## src/rtl/bcd_multi_timer.sv

```systemverilog
// Multi-channel MM:SS BCD countdown timer with a shared 1 s prescaler and a scanned 4-digit display.
// Optional egg presets are compiled in when EGG_PRESET_EN is defined.
module bcd_multi_timer #(
    parameter int unsigned NUM_CH    = 2,
    parameter int unsigned TICK_DIV  = 5000000,
    parameter int unsigned SCAN_DIV  = 10000,
    parameter int unsigned ALARM_SEC = 5
) (
    input  logic              clk_5MHz,
    input  logic              reset,
    input  logic [1:0]        sel,
    input  logic              inc_min,
    input  logic              inc_sec,
    input  logic              start,
    input  logic              pause,
    input  logic              clear,
`ifdef EGG_PRESET_EN
    input  logic [1:0]        preset,
    input  logic              preset_ld,
`endif
    output logic [NUM_CH-1:0] busy,
    output logic [NUM_CH-1:0] done,
    output logic [NUM_CH-1:0] alarm,
    output logic [7:0]        an,
    output logic [7:0]        seg
);

    localparam int unsigned TICK_W = (TICK_DIV > 1) ? $clog2(TICK_DIV) : 1;
    localparam int unsigned SCAN_W = (SCAN_DIV > 1) ? $clog2(SCAN_DIV) : 1;
    localparam int unsigned ACNT_W = 8;

    typedef enum logic [1:0] {
        ST_IDLE  = 2'd0,
        ST_RUN   = 2'd1,
        ST_PAUSE = 2'd2,
        ST_ALARM = 2'd3
    } state_t;

    typedef struct packed {
        logic [2:0] m_tens;
        logic [3:0] m_ones;
        logic [2:0] s_tens;
        logic [3:0] s_ones;
    } bcd_time_t;

    // One-second decrement with the BCD borrow chain.
    function automatic bcd_time_t bcd_dec(input bcd_time_t t);
        bcd_time_t r;
        r = t;
        if (t.s_ones != 4'd0) begin
            r.s_ones = t.s_ones - 4'd1;
        end else begin
            r.s_ones = 4'd9;
            if (t.s_tens != 3'd0) begin
                r.s_tens = t.s_tens - 3'd1;
            end else begin
                r.s_tens = 3'd5;
                if (t.m_ones != 4'd0) begin
                    r.m_ones = t.m_ones - 4'd1;
                end else begin
                    r.m_ones = 4'd9;
                    r.m_tens = t.m_tens - 3'd1;
                end
            end
        end
        return r;
    endfunction

    function automatic bcd_time_t bump_sec(input bcd_time_t t);
        bcd_time_t r;
        r = t;
        if (t.s_ones == 4'd9) begin
            r.s_ones = 4'd0;
            r.s_tens = (t.s_tens == 3'd5) ? 3'd0 : t.s_tens + 3'd1;
        end else begin
            r.s_ones = t.s_ones + 4'd1;
        end
        return r;
    endfunction

    function automatic bcd_time_t bump_min(input bcd_time_t t);
        bcd_time_t r;
        r = t;
        if (t.m_ones == 4'd9) begin
            r.m_ones = 4'd0;
            r.m_tens = (t.m_tens == 3'd5) ? 3'd0 : t.m_tens + 3'd1;
        end else begin
            r.m_ones = t.m_ones + 4'd1;
        end
        return r;
    endfunction

`ifdef EGG_PRESET_EN
    function automatic bcd_time_t preset_time(input logic [1:0] p);
        bcd_time_t r;
        r = '0;
        case (p)
            2'd0:    r.m_ones = 4'd6;
            2'd1:    r.m_ones = 4'd8;
            2'd2:    begin r.m_tens = 3'd1; r.m_ones = 4'd3; end
            default: r.m_ones = 4'd3;
        endcase
        return r;
    endfunction
`endif

    function automatic logic [7:0] seg_decode(input logic [3:0] d);
        logic [7:0] s;
        case (d)
            4'd0:    s = 8'hC0;
            4'd1:    s = 8'hF9;
            4'd2:    s = 8'hA4;
            4'd3:    s = 8'hB0;
            4'd4:    s = 8'h99;
            4'd5:    s = 8'h92;
            4'd6:    s = 8'h82;
            4'd7:    s = 8'hF8;
            4'd8:    s = 8'h80;
            4'd9:    s = 8'h90;
            default: s = 8'hFF;
        endcase
        return s;
    endfunction

    // Shared 1 s prescaler
    logic [TICK_W-1:0] presc_q;
    logic              tick_c;

    assign tick_c = (presc_q == TICK_W'(TICK_DIV - 1));

    always_ff @(posedge clk_5MHz or posedge reset) begin
        if (reset) begin
            presc_q <= '0;
        end else if (tick_c) begin
            presc_q <= '0;
        end else begin
            presc_q <= presc_q + TICK_W'(1);
        end
    end

    // Command addressing; out-of-range sel addresses nobody
    logic              sel_ok_c;
    logic [NUM_CH-1:0] hit_c;

    assign sel_ok_c = (32'(sel) < NUM_CH);

    always_comb begin
        for (int i = 0; i < int'(NUM_CH); i++) begin
            hit_c[i] = sel_ok_c && (sel == 2'(i));
        end
    end

    state_t            st_q   [NUM_CH];
    state_t            st_d   [NUM_CH];
    bcd_time_t         tm_q   [NUM_CH];
    bcd_time_t         tm_d   [NUM_CH];
    logic [ACNT_W-1:0] ac_q   [NUM_CH];
    logic [ACNT_W-1:0] ac_d   [NUM_CH];
    logic [NUM_CH-1:0] done_d;
    logic [NUM_CH-1:0] busy_d;
    logic [NUM_CH-1:0] alarm_d;

    // Channel state and output registers
    always_ff @(posedge clk_5MHz or posedge reset) begin
        if (reset) begin
            for (int i = 0; i < int'(NUM_CH); i++) begin
                st_q[i] <= ST_IDLE;
                tm_q[i] <= '0;
                ac_q[i] <= '0;
            end
            busy  <= '0;
            done  <= '0;
            alarm <= '0;
        end else begin
            for (int i = 0; i < int'(NUM_CH); i++) begin
                st_q[i] <= st_d[i];
                tm_q[i] <= tm_d[i];
                ac_q[i] <= ac_d[i];
            end
            busy  <= busy_d;
            done  <= done_d;
            alarm <= alarm_d;
        end
    end

    // Next state: highest-priority command first; an acting clear/pause pre-empts the tick
    always_comb begin
        logic held;
        logic edit;
        held   = 1'b0;
        edit   = 1'b0;
        done_d = '0;
        for (int i = 0; i < int'(NUM_CH); i++) begin
            st_d[i] = st_q[i];
            tm_d[i] = tm_q[i];
            ac_d[i] = ac_q[i];
        end
        for (int i = 0; i < int'(NUM_CH); i++) begin
            held = 1'b0;
            edit = (st_q[i] == ST_IDLE) || (st_q[i] == ST_PAUSE);
            if (hit_c[i]) begin
                if (clear) begin
                    st_d[i] = ST_IDLE;
                    tm_d[i] = '0;
                    ac_d[i] = '0;
                    held    = 1'b1;
                end else if (start) begin
                    if (edit && (tm_q[i] != '0)) begin
                        st_d[i] = ST_RUN;
                    end
                end else if (pause) begin
                    if (st_q[i] == ST_RUN) begin
                        st_d[i] = ST_PAUSE;
                        held    = 1'b1;
                    end
                end
`ifdef EGG_PRESET_EN
                else if (preset_ld) begin
                    if (edit) begin
                        tm_d[i] = preset_time(preset);
                    end
                end
`endif
                else if (inc_min) begin
                    if (edit) begin
                        tm_d[i] = bump_min(tm_q[i]);
                    end
                end else if (inc_sec) begin
                    if (edit) begin
                        tm_d[i] = bump_sec(tm_q[i]);
                    end
                end
            end
            if (tick_c && !held) begin
                if (st_q[i] == ST_RUN) begin
                    tm_d[i] = bcd_dec(tm_q[i]);
                    if (bcd_dec(tm_q[i]) == '0) begin
                        st_d[i]   = ST_ALARM;
                        ac_d[i]   = '0;
                        done_d[i] = 1'b1;
                    end
                end else if (st_q[i] == ST_ALARM) begin
                    if (ac_q[i] == ACNT_W'(ALARM_SEC - 1)) begin
                        st_d[i] = ST_IDLE;
                        ac_d[i] = '0;
                    end else begin
                        ac_d[i] = ac_q[i] + ACNT_W'(1);
                    end
                end
            end
        end
    end

    // Status outputs follow the next state so they line up with the state register
    always_comb begin
        busy_d  = '0;
        alarm_d = '0;
        for (int i = 0; i < int'(NUM_CH); i++) begin
            busy_d[i]  = (st_d[i] == ST_RUN) || (st_d[i] == ST_PAUSE);
            alarm_d[i] = (st_d[i] == ST_ALARM);
        end
    end

    // Display scan
    logic [SCAN_W-1:0] scan_q;
    logic [1:0]        idx_q;
    logic              step_c;
    bcd_time_t         d_tm_c;
    state_t            d_st_c;
    logic              d_odd_c;
    logic [3:0]        digit_c;
    logic [7:0]        an_c;
    logic [7:0]        seg_c;

    assign step_c = (scan_q == SCAN_W'(SCAN_DIV - 1));

    always_comb begin
        d_tm_c  = tm_q[0];
        d_st_c  = st_q[0];
        d_odd_c = ac_q[0][0];
        for (int i = 0; i < int'(NUM_CH); i++) begin
            if (hit_c[i]) begin
                d_tm_c  = tm_q[i];
                d_st_c  = st_q[i];
                d_odd_c = ac_q[i][0];
            end
        end
        case (idx_q)
            2'd0:    begin an_c = 8'hF7; digit_c = {1'b0, d_tm_c.m_tens}; end
            2'd1:    begin an_c = 8'hFB; digit_c = d_tm_c.m_ones;         end
            2'd2:    begin an_c = 8'hFD; digit_c = {1'b0, d_tm_c.s_tens}; end
            default: begin an_c = 8'hFE; digit_c = d_tm_c.s_ones;         end
        endcase
        seg_c = seg_decode(digit_c);
        if ((idx_q == 2'd1) && (d_st_c == ST_RUN)) begin
            seg_c[7] = 1'b0;
        end
        if ((d_st_c == ST_ALARM) && !d_odd_c) begin
            seg_c = 8'hFF;
        end
    end

    always_ff @(posedge clk_5MHz or posedge reset) begin
        if (reset) begin
            scan_q <= '0;
            idx_q  <= '0;
            an     <= 8'hFF;
            seg    <= 8'hFF;
        end else if (step_c) begin
            scan_q <= '0;
            idx_q  <= idx_q + 2'd1;
            an     <= an_c;
            seg    <= seg_c;
        end else begin
            scan_q <= scan_q + SCAN_W'(1);
        end
    end

endmodule

```

## config.mk

```make
export PLATFORM = asap7
export DESIGN_NAME = bcd_multi_timer
export DESIGN_NICKNAME = d
export VERILOG_FILES = /design/src/rtl/bcd_multi_timer.sv
export SDC_FILE = /design/constraint.sdc
export NUM_CORES = 1
export LEC_CHECK = 0
export BUFFER_PORTS_ARGS = -buffer_cell BUFx2_ASAP7_75t_R
export CORE_MARGIN = 1.2
export CORE_UTILIZATION = 60
export CORNER = BC
export DETAILED_ROUTE_END_ITERATION = 8
export PLACE_DENSITY = 0.84
export SLEW_MARGIN = 15
export SYNTH_ARGS = -nofsm -noshare
export SYNTH_HDL_FRONTEND = slang
export SYNTH_SLANG_ARGS = --single-unit
```

## constraint.sdc

```tcl
# times in ps, capacitances in fF
create_clock -name clk_5MHz -period 478 [get_ports clk_5MHz]
set_input_delay 119.5 -clock clk_5MHz [delete_from_list [all_inputs] [get_ports clk_5MHz]]
set_output_delay 119.5 -clock clk_5MHz [all_outputs]
set_load 0.5 [all_outputs]
```

==> reports/results.tsv, run 1 <==
metric	value	unit
status	completed	
ant diodes	0	
final hold slack	38.7	ps
setup slack after layout	125	ps
crit path time final	353	ps
Hold-fix buffers, CTS	0	
GRT overflow	0	
Leak Pwr	0.0577	uW
Crit. path cell count	8	
distinct cell type count after synthesis	31	
hold path depth	1	
Antenna Nets Post-Route	0	
# DRC	0	
final setup vio count	0	
peak supply drop	2250	uV
grt M4 use	2.62	%
Max Cap Violations	0	
PwrDens	5150	nW/um2
crit path cell chain	OR5x1, OR4x1, OR5x1, OR5x1, OR4x1, OR3x1, OAI21x1, AND3x2	
share of cells above drive strength 1	23.9	%
Synth Register Bits	105	
critical path peak fanout	5	
Worst setup EP type	flip-flop	
I/O pins	31	
first-pass GRT wire length	3090	um
worst rel slew slack	41.7	%
Post-CTS Setup Bufs	0	
detailed placer's ending HPWL	1450	um
Cells after Synth	756	
drt wl/cell	1.96	um
register area share after synthesis	39.7	%
clock latency on the worst-skew pair	51	ps
Slew Viols, Final	0	
WP data arrival	391	ps
FF/Latch Area	39.8	um2
Gate power share	26.1	%
Top cell by count, worst path	OR5x1	
Initial DRT Pass Iterations	4	
via count	7442	
H-tree depth	3	
Starting Density	61.4	%
type of origin of the critical path	flip-flop	
CP Data Required Time	517	ps
M3 Use GR	22.2	%
largest net degree at the start of global routing	46	
vias in the first global route	6643	
Total GRT Usage	9.99	%
total power	559	uW
clock skew	3.65	ps
Std-Cell Rows	47	
CP delay by family, top	simple AND/OR/NAND/NOR gates	
Nets	873	
Die H	15.3	um
switching power	210	uW
Initial DRC Count	235	
clk root buf	BUFx4	
Post-CTS Resized	0	
Final Hold Fails	0	
gp weighted congestion	0.626	
chip width	15.3	um
layer with the highest usage	M3	
M2 Track Usage GR	21.7	%
core area	163	um2
Hold Crit Class	reg -> reg	
Sequential Power Share	41.5	%
I/O Buffers	26	
Critical Setup Path Class	reg -> reg	
worst slew pin tran	186	ps
Sw Share	37.5	%
synth warn	1	
Worst path max stage delay	57	ps
fin crit share	73.8	%
Longest Clk Path Bufs	2	
cts bufs inserted	9	
CTS clock-pin slew for the worst setup and hold paths	22	ps
Worst path slowest cell	DFFASRHQNx1	
Via density	7.73	
FMAX	2840	MHz
Filler cells	833	
setup_tns	0	ps
pre-CTS setup slack	90.9	ps
average footprint of a synthesized cell	0.133	um2
Clock power frac	32.4	%
P_int	349	uW
crit path buf inv count	0	
Multi-input gate area	53.2	um2
Clock Sinks	105	
RSZ-0062 raised after global routing	no	
CTS tree	done	
mapped cell area	100	um2
final wirelength	1890	um
R2R depth	8	
die area	235	um2
Layout area overhead	8.32	%
-- state kept, by name, indices dropped and copies added, names as in the netlist --
name / flops
ac_q: 16
busy: 2
tm_q: 28
an: 4
alarm: 2
scan_q: 14
seg: 8
st_q: 4
presc_q: 23
idx_q: 2
done: 2
-- cells in the mapped netlist --
library cell | number | area, um2
NAND2x1 | 32 | 2.80
TIEHIx1 | 1 | 0.0437
OAI22x1 | 7 | 1.02
XOR2x2 | 21 | 3.37
AO22x1 | 8 | 1.05
AO221x1 | 11 | 1.60
AND5x1 | 16 | 1.87
AND3x1 | 50 | 4.37
NOR2x1 | 32 | 2.80
NAND3x1 | 3 | 0.481
AND4x1 | 16 | 1.63
AOI21x1 | 9 | 1.05
AOI22x1 | 2 | 0.292
AND2x2 | 39 | 3.41
BUFx2 | 40 | 2.92
AO21x1 | 58 | 5.07
OA33x2 | 2 | 0.292
INVx1 | 98 | 4.29
AO33x2 | 3 | 0.437
DFFASRHQNx1 | 105 | 39.8
XNOR2x2 | 19 | 3.05
OR2x2 | 30 | 2.62
AO32x1 | 9 | 1.05
OR3x1 | 45 | 3.94
AND3x2 | 1 | 0.102
AOI221x1 | 1 | 0.204
OA211x2 | 7 | 0.816
OAI21x1 | 30 | 3.50
OR5x1 | 7 | 0.816
OR4x1 | 14 | 1.43
OA21x2 | 40 | 4.08
-- power by group through the flow --
| stage | combinational (uW) | clock (uW) | sequential [uW] |
|---|---|---|---|
| final | 146 | 181 | 232 |
| after global routing | 152 | 191 | 233 |
| after CTS | 144 | 183 | 232 |
| after detailed placement | 143 | 0 | 238 |
| after global placement | 141 | 0 | 238 |
| after floorplan | 144 | 0 | 225 |
-- metal layers --
metal | vias up | wire (um)
M1 | 2735 | -
M2 | 4128 | 640
M3 | 537 | 1030
M4 | 42 | 187
M5 | 0 | 37
M6 | 0 | 0
M7 | - | 0
-- worst register-to-register path, stage delays in order, from the launching register on --
cell and delay, ps:
DFFASRHQNx1 57, OR5x1 48, OR4x1 41, OR5x1 49, OR5x1 48, OR4x1 38, OR3x1 30, OAI21x1 11
AND3x2 21
-- logic make-up after synthesis --
logic type / count (synthesis) / share of synthesized area [%]
AO/OA/AOI/OAI: 187 / 20.4
XOR/XNOR: 40 / 6.40
buffers and inverters: 138 / 7.19
flip-flops: 105 / 39.7
other: 1 / 0.0436
AND/OR/NAND/NOR: 285 / 26.2
-- per-stage QoR --
stage | area, um2 | utilization, % | instances
after CTS | 109 | 66.6 | 963
after detailed placement | 107 | 65.6 | 947
final | 109 | 66.6 | 963
after global routing | 109 | 66.6 | 963
after global placement | 107 | 65.6 | 947
after floorplan | 105 | - | 864
-- final timing paths --
kind,start,to,slack [ps]
max,presc_q[0]$_DFF_PP0_,presc_q[22]$_DFF_PP0_,125
min,seg[5]$_DFFE_PP1P_,seg[5]$_DFFE_PP1P_,39
max reg2reg,presc_q[0]$_DFF_PP0_,presc_q[22]$_DFF_PP0_,125
min reg2reg,seg[5]$_DFFE_PP1P_,seg[5]$_DFFE_PP1P_,39
max in group asynchronous,reset,ac_q[10]$_DFF_PP0_,284
min in group asynchronous,reset,st_q[0]$_DFF_PP0_,99
-- area by class of cell --
type	count	area share [%]
Inverter	98	3.96
Clock buffer	12	1.20
Tap cell	94	2.53
Timing Repair Buffer	29	1.99
Multi-Input combinational cell	512	49.0
Sequential cell	105	36.7
Clock inverter	4	0.296
Tie cell	109	4.39
-- cells in the final DEF (no fill, tap or decap) --
| master | Yosys | routed |
|---|---|---|
| OAI22x1 | 7 | 7 |
| AO22x1 | 8 | 8 |
| AND3x2 | 1 | 1 |
| AO221x1 | 11 | 11 |
| AND3x1 | 50 | 50 |
| OA211x2 | 7 | 7 |
| NOR2x1 | 32 | 32 |
| AOI221x1 | 1 | 1 |
| AO32x1 | 9 | 9 |
| BUFx12 | 0 | 1 |
| OR5x1 | 7 | 7 |
| OA21x2 | 40 | 40 |
| TIEHIx1 | 1 | 109 |
| NAND2x1 | 32 | 32 |
| BUFx4 | 0 | 9 |
| INVx5 | 0 | 1 |
| AND2x2 | 39 | 39 |
| INVx2 | 0 | 1 |
| BUFx2 | 40 | 28 |
| OR3x1 | 45 | 45 |
| AO33x2 | 3 | 3 |
| XOR2x2 | 21 | 21 |
| INVx1 | 98 | 97 |
| OAI21x1 | 30 | 30 |
| AND5x1 | 16 | 16 |
| AOI21x1 | 9 | 9 |
| INVx3 | 0 | 3 |
| DFFASRHQNx1 | 105 | 105 |
| XNOR2x2 | 19 | 19 |
| BUFx3 | 0 | 3 |
| OA33x2 | 2 | 2 |
| OR2x2 | 30 | 30 |
| AND4x1 | 16 | 16 |
| NAND3x1 | 3 | 3 |
| OR4x1 | 14 | 14 |
| AO21x1 | 58 | 58 |
| AOI22x1 | 2 | 2 |
Note: power is estimated with default switching activity, not from simulation.
==> run 2: changes to the inputs <==
==> constraint.sdc (replaced) <==
# times in ps, capacitances in fF
create_clock -name clk_5MHz -period 330 [get_ports clk_5MHz]
set_input_delay 82.5 -clock clk_5MHz [delete_from_list [all_inputs] [get_ports clk_5MHz]]
set_output_delay 82.5 -clock clk_5MHz [all_outputs]
set_load 0.5 [all_outputs]
==> run 2 against run 1 <==
  * Cell count rose by 1.6%
  * Power rose by 49%
  * Core utilization rose by 1.2 points
  * Highest routed layer unchanged
==> reports/results.tsv, run 2 (synthesis results as in run 1) <==
metric	value	unit
status	completed	
H-tree depth	3	
setup_tns	0	ps
# DRC	0	
core area	163	um2
crit path time final	315	ps
Longest Clk Path Bufs	2	
clock skew	4.77	ps
final wirelength	1940	um
CTS tree	done	
Hold Path Origin	scan_q[0]$_DFF_PP0_	
WP data arrival	354	ps
chip width	15.3	um
Starting Density	61.4	%
share of cells above drive strength 1	25.2	%
Hold Crit Class	reg -> reg	
WL M3	1050	um
Layout area overhead	10.3	%
largest net degree at the start of global routing	40	
FMAX	3180	MHz
critical path peak fanout	4	
Biggest register	tm_q	
CTS clock-pin slew for the worst setup and hold paths	23	ps
Reg2Reg Setup Slack	15	ps
Std-Cell Rows	47	
worst rel slew slack	55.5	%
peak supply drop	2470	uV
hold worst-path end	scan_q[0]$_DFF_PP0_	
clk root buf	BUFx4	
Antenna Nets Post-Route	0	
Initial DRC Count	248	
reg2reg end	presc_q[22]$_DFF_PP0_	
Hold-fix buffers, CTS	0	
GRT overflow	0	
CP Data Required Time	370	ps
clock latency on the worst-skew pair	52	ps
final core occ	67.8	%
via count	7437	
Post-CTS Resized	0	
I/O Buffers	26	
Total GRT Usage	10.3	%
reg2reg start	presc_q[1]$_DFF_PP0_	
max reg flops	28	
PwrDens	7530	nW/um2
Critical Setup Path Class	reg -> reg	
Die H	15.3	um
fin crit share	95.3	%
drt wl/cell	1.98	um
die area	235	um2
R2R depth	8	
final hold slack	39.3	ps
vias in the first global route	6854	
most frequent cells in the layout	109 x TIEHIx1, 105 x DFFASRHQNx1, 97 x INVx1	
Post-CTS Setup Bufs	0	
Final Hold Fails	0	
total power	832	uW
detailed placer's ending HPWL	1480	um
final setup vio count	0	
first-pass GRT wire length	3170	um
commonest non-fill, non-tap cell in the layout	TIEHIx1	
top flop regs	tm_q (28), presc_q (23), ac_q (16)	
ant diodes	0	
type of origin of the critical path	flip-flop	
Worst setup EP type	flip-flop	
Via density	7.60	
hold path depth	0	
RSZ-0062 raised after global routing	no	
DRT M2 WL	643	um
Max Cap Violations	0	
Nets	888	
cts bufs inserted	9	
Initial DRT Pass Iterations	4	
worst slew pin tran	143	ps
I/O pins	31	
M4 wire len	194	um
Slew Viols, Final	0	
Clock Sinks	105	
gp weighted congestion	0.629	
Leak Pwr	0.0597	uW
-- run 2: cell types whose count changed in the layout (fill, tap and decap cells not counted), sizes merged --
cell	previous run	this run
BUF	41	55
INV	102	101
CKINVDC	0	2
-- run 2: metal layers --
| metal | up-vias | global-route usage (%) | part of all wire, % |
|---|---|---|---|
| M1 | 2765 | - | - |
| M2 | 4093 | 22.3 | 33 |
| M3 | 533 | 22.6 | 54 |
| M4 | 46 | 2.28 | 10 |
| M5 | 0 | 2.51 | 2.4 |
| M6 | 0 | 0 | 0 |
| M7 | - | 0 | 0 |
-- run 2: final cells by class --
type | count | area [um2]
tap | 94 | 2.74
fill | 857 | 52.6
sequential | 105 | 39.8
inverter | 98 | 4.30
timing repair buffer | 44 | 3.53
multi-input combinational | 512 | 53.2
clock buffer | 11 | 1.22
tie | 109 | 4.77
clock inverter | 5 | 0.977
-- run 2: through the flow --
step / setup slack (ps) / cells / instance area (um2)
after floorplan: 3.14 / 864 / 105
after global placement: 20.8 / 962 / 108
after detailed placement: 15.8 / 962 / 108
after CTS: 18.3 / 978 / 111
after global routing: 10.4 / 978 / 111
final: 15.4 / 978 / 111
-- run 2: how the worst max path moves through the flow --
stage,startpoint,end,slack [ps],cells past startpoint
global route,presc_q[1]$_DFF_PP0_,presc_q[22]$_DFF_PP0_,10,8
CTS,presc_q[1]$_DFF_PP0_,presc_q[22]$_DFF_PP0_,18,8
detailed placement,sel[1],seg[3]$_DFFE_PP1P_,16,10
global placement,sel[1],seg[3]$_DFFE_PP1P_,21,10
floorplan,presc_q[0]$_DFF_PP0_,presc_q[22]$_DFF_PP0_,3,8
finish,presc_q[1]$_DFF_PP0_,presc_q[22]$_DFF_PP0_,15,8
-- run 2: critical path, stage by stage, from the launching register on --
cell	delay, ps
DFFASRHQNx1	55
OR5x1	37
OR4x1	38
OR5x1	34
OR5x1	39
OR4x1	38
OR3x1	30
OAI21x1	11
AND3x2	21
-- run 2: power breakdown --
| part | switching (uW) | leakage [uW] | internal [uW] | total, uW |
|---|---|---|---|---|
| sequential | 25.8 | 0.0109 | 306 | 332 |
| combinational | 117 | 0.0474 | 102 | 219 |
| clock | 177 | 0.00141 | 105 | 281 |
| total | 319 | 0.0597 | 512 | 832 |
==> run 3: changes to the inputs <==
--- a/config.mk
+++ b/config.mk
@@ -5,6 +5,7 @@
 export SDC_FILE = /design/constraint.sdc
 export NUM_CORES = 1
 export LEC_CHECK = 0
+export ABC_AREA = 1
 export BUFFER_PORTS_ARGS = -buffer_cell BUFx2_ASAP7_75t_R
 export CORE_MARGIN = 1.2
 export CORE_UTILIZATION = 60
==> run 3 against run 2 <==
  * First-iteration DRC count is 27% lower
  * Combinational power is 3% lower
  * Synthesized area up 19%
  * Sequential power shrank 8.1%
  * Clock skew grew 0.94 ps
==> reports/results.tsv, run 3 <==
metric	value	unit
first-pass GRT wire length	3410	um
RSZ-0062 raised after global routing	no	
Std-Cell Rows	51	
CTS clock-pin slew for the worst setup and hold paths	26	ps
top flop regs	tm_q (28), presc_q (23), ac_q (16)	
Reg2Reg Setup Slack	65	ps
Worst path max stage delay	66	ps
crit path time final	265	ps
Worst path slowest cell	DFFASRHQNx1	
FMAX	3770	MHz
total power	797	uW
# DRC	0	
max reg flops	28	
final wirelength	2030	um
ranking of synthesized cells by area	DFFASRHQNx1 33%, NAND2x1 9.0%, NOR2x1 8.5%, XOR2x2 6.6%, INVx1 5.5%	
most frequent cell after synthesis	INVx1	
ys async rst share	100	%
cts bufs inserted	9	
CP Data Required Time	369	ps
Synth Register Bits	105	
I/O pins	31	
Cells after Synth	940	
reg2reg end	ac_q[11]$_DFF_PP0_	
Worst setup EP type	flip-flop	
WP data arrival	304	ps
DRT M2 WL	758	um
Yosys top cell area share	33.4	%
Initial DRC Count	180	
clock latency on the worst-skew pair	54	ps
share of cells above drive strength 1	18.2	%
Slew Viols, Final	0	
Hold Crit Class	reg -> reg	
Die H	16.5	um
final core occ	66.8	%
Critical Setup Path Class	reg -> reg	
peak supply drop	2290	uV
crit path cell chain	NAND2x2, NOR2x2, AND2x4, NAND2x2, XOR2x1, NOR2x1, AOI21x1, NOR2x2, OAI21x1	
type of origin of the critical path	flip-flop	
CTS tree	done	
Clock Sinks	105	
I/O Buffers	26	
Max Cap Violations	0	
worst rel slew slack	61.9	%
largest net degree at the start of global routing	84	
reg2reg start	tm_q[14]$_DFF_PP0_	
fin crit share	80.4	%
clock skew	5.71	ps
ant diodes	0	
worst slew pin tran	122	ps
Hold-fix buffers, CTS	0	
commonest non-fill, non-tap cell in the layout	INVx1	
Critical Path Start	tm_q[14]$_DFF_PP0_	
GRT overflow	0	
Antenna Nets Post-Route	0	
Total GRT Usage	9.51	%
distinct cell type count after synthesis	37	
clk root buf	BUFx4	
highest metal used	M5	
H-tree depth	3	
critical path peak fanout	8	
Longest Clk Path Bufs	2	
R2R depth	9	
Via density	6.79	
PwrDens	6170	nW/um2
die area	272	um2
Layout area overhead	8.49	%
WL M3	1070	um
gp weighted congestion	0.572	
Critical Path End	ac_q[11]$_DFF_PP0_	
status	completed	
vias in the first global route	7371	
Biggest register	tm_q	
post-synth top area cell	DFFASRHQNx1	
mapped cell area	119	um2
Final Hold Fails	0	
M4 wire len	168	um
chip width	16.5	um
Post-CTS Setup Bufs	0	
drt wl/cell	1.74	um
Leak Pwr	0.0696	uW
setup_tns	0	ps
most frequent cells in the layout	148 x INVx1, 123 x NAND2x1, 115 x NOR2x1	
Post-synth top cells	149 x INVx1, 123 x NAND2x1, 115 x NOR2x1, 105 x DFFASRHQNx1, 51 x AO21x1	
detailed placer's ending HPWL	1590	um
synth warn	1	
core area	193	um2
final setup vio count	0	
average footprint of a synthesized cell	0.127	um2
Initial DRT Pass Iterations	3	
via count	7920	
Post-CTS Resized	0	
register area share after synthesis	33.4	%
Nets	1068	
Top FF cell, synth	DFFASRHQNx1	
Starting Density	61.6	%
[run 3: kinds of logic (layout without fill, tap and decap cells)]
group / after synthesis / after routing / synth area share [%]
AND/OR/NAND/NOR: 415 / 415 / 34.7
buffers and inverters: 191 / 207 / 8.38
AO/OA/AOI/OAI: 176 / 176 / 16.5
flip-flops: 105 / 105 / 33.4
XOR/XNOR: 52 / 52 / 7.02
other: 1 / 109 / 0.0368
[run 3: metal layers]
layer | track usage, % | up-vias
M3 | 20.4 | 341
M5 | 1.84 | 0
M2 | 22.0 | 4441
M6 | 0 | 0
M1 | - | 3111
M4 | 1.76 | 27
M7 | 0 | -
[run 3: worst min-delay path by stage]
stage | end | from | cells after the start
2_1_floorplan | scan_q[0]$_DFF_PP0_ | scan_q[0]$_DFF_PP0_ | 0
3_3_place_gp | scan_q[0]$_DFF_PP0_ | scan_q[0]$_DFF_PP0_ | 0
3_5_place_dp | scan_q[0]$_DFF_PP0_ | scan_q[0]$_DFF_PP0_ | 0
4_1_cts | scan_q[0]$_DFF_PP0_ | scan_q[0]$_DFF_PP0_ | 0
5_1_grt | scan_q[0]$_DFF_PP0_ | scan_q[0]$_DFF_PP0_ | 0
6_report | scan_q[0]$_DFF_PP0_ | scan_q[0]$_DFF_PP0_ | 0
[run 3: area by class of cell]
class | count | area, um2
clock buffer | 9 | 0.919
fill | 1012 | 64.2
clock inverter | 7 | 1.63
inverter | 161 | 7.23
sequential | 105 | 39.8
tap | 102 | 2.97
tie | 109 | 4.77
multi-input combinational | 643 | 69.2
timing repair buffer | 30 | 2.60
[run 3: report_power, final]
| group | total, uW | switching [uW] | leakage [uW] | internal [uW] |
|---|---|---|---|---|
| combinational | 212 | 135 | 0.0573 | 76.5 |
| sequential | 305 | 13.7 | 0.0109 | 291 |
| clock | 280 | 192 | 0.00138 | 88.5 |
| total | 797 | 341 | 0.0695 | 456 |
[run 3: metrics by stage]
stage	std cells	setup slack, ps	cell area (um2)	hold WS (ps)
floorplan	1048	70.6	124	35.0
global placement	1150	31.0	127	36.6
detailed placement	1150	29.0	127	37.2
CTS	1166	68.5	129	36.1
global route	1166	58.8	129	37.5
finish	1166	64.8	129	35.9
[run 3: critical path: cells and delay by family (launching register included)]
family / cells / cell delay, ps
compound gates: 2 / 38
simple gates: 6 / 125
xor+xnor: 1 / 19
flops: 1 / 66
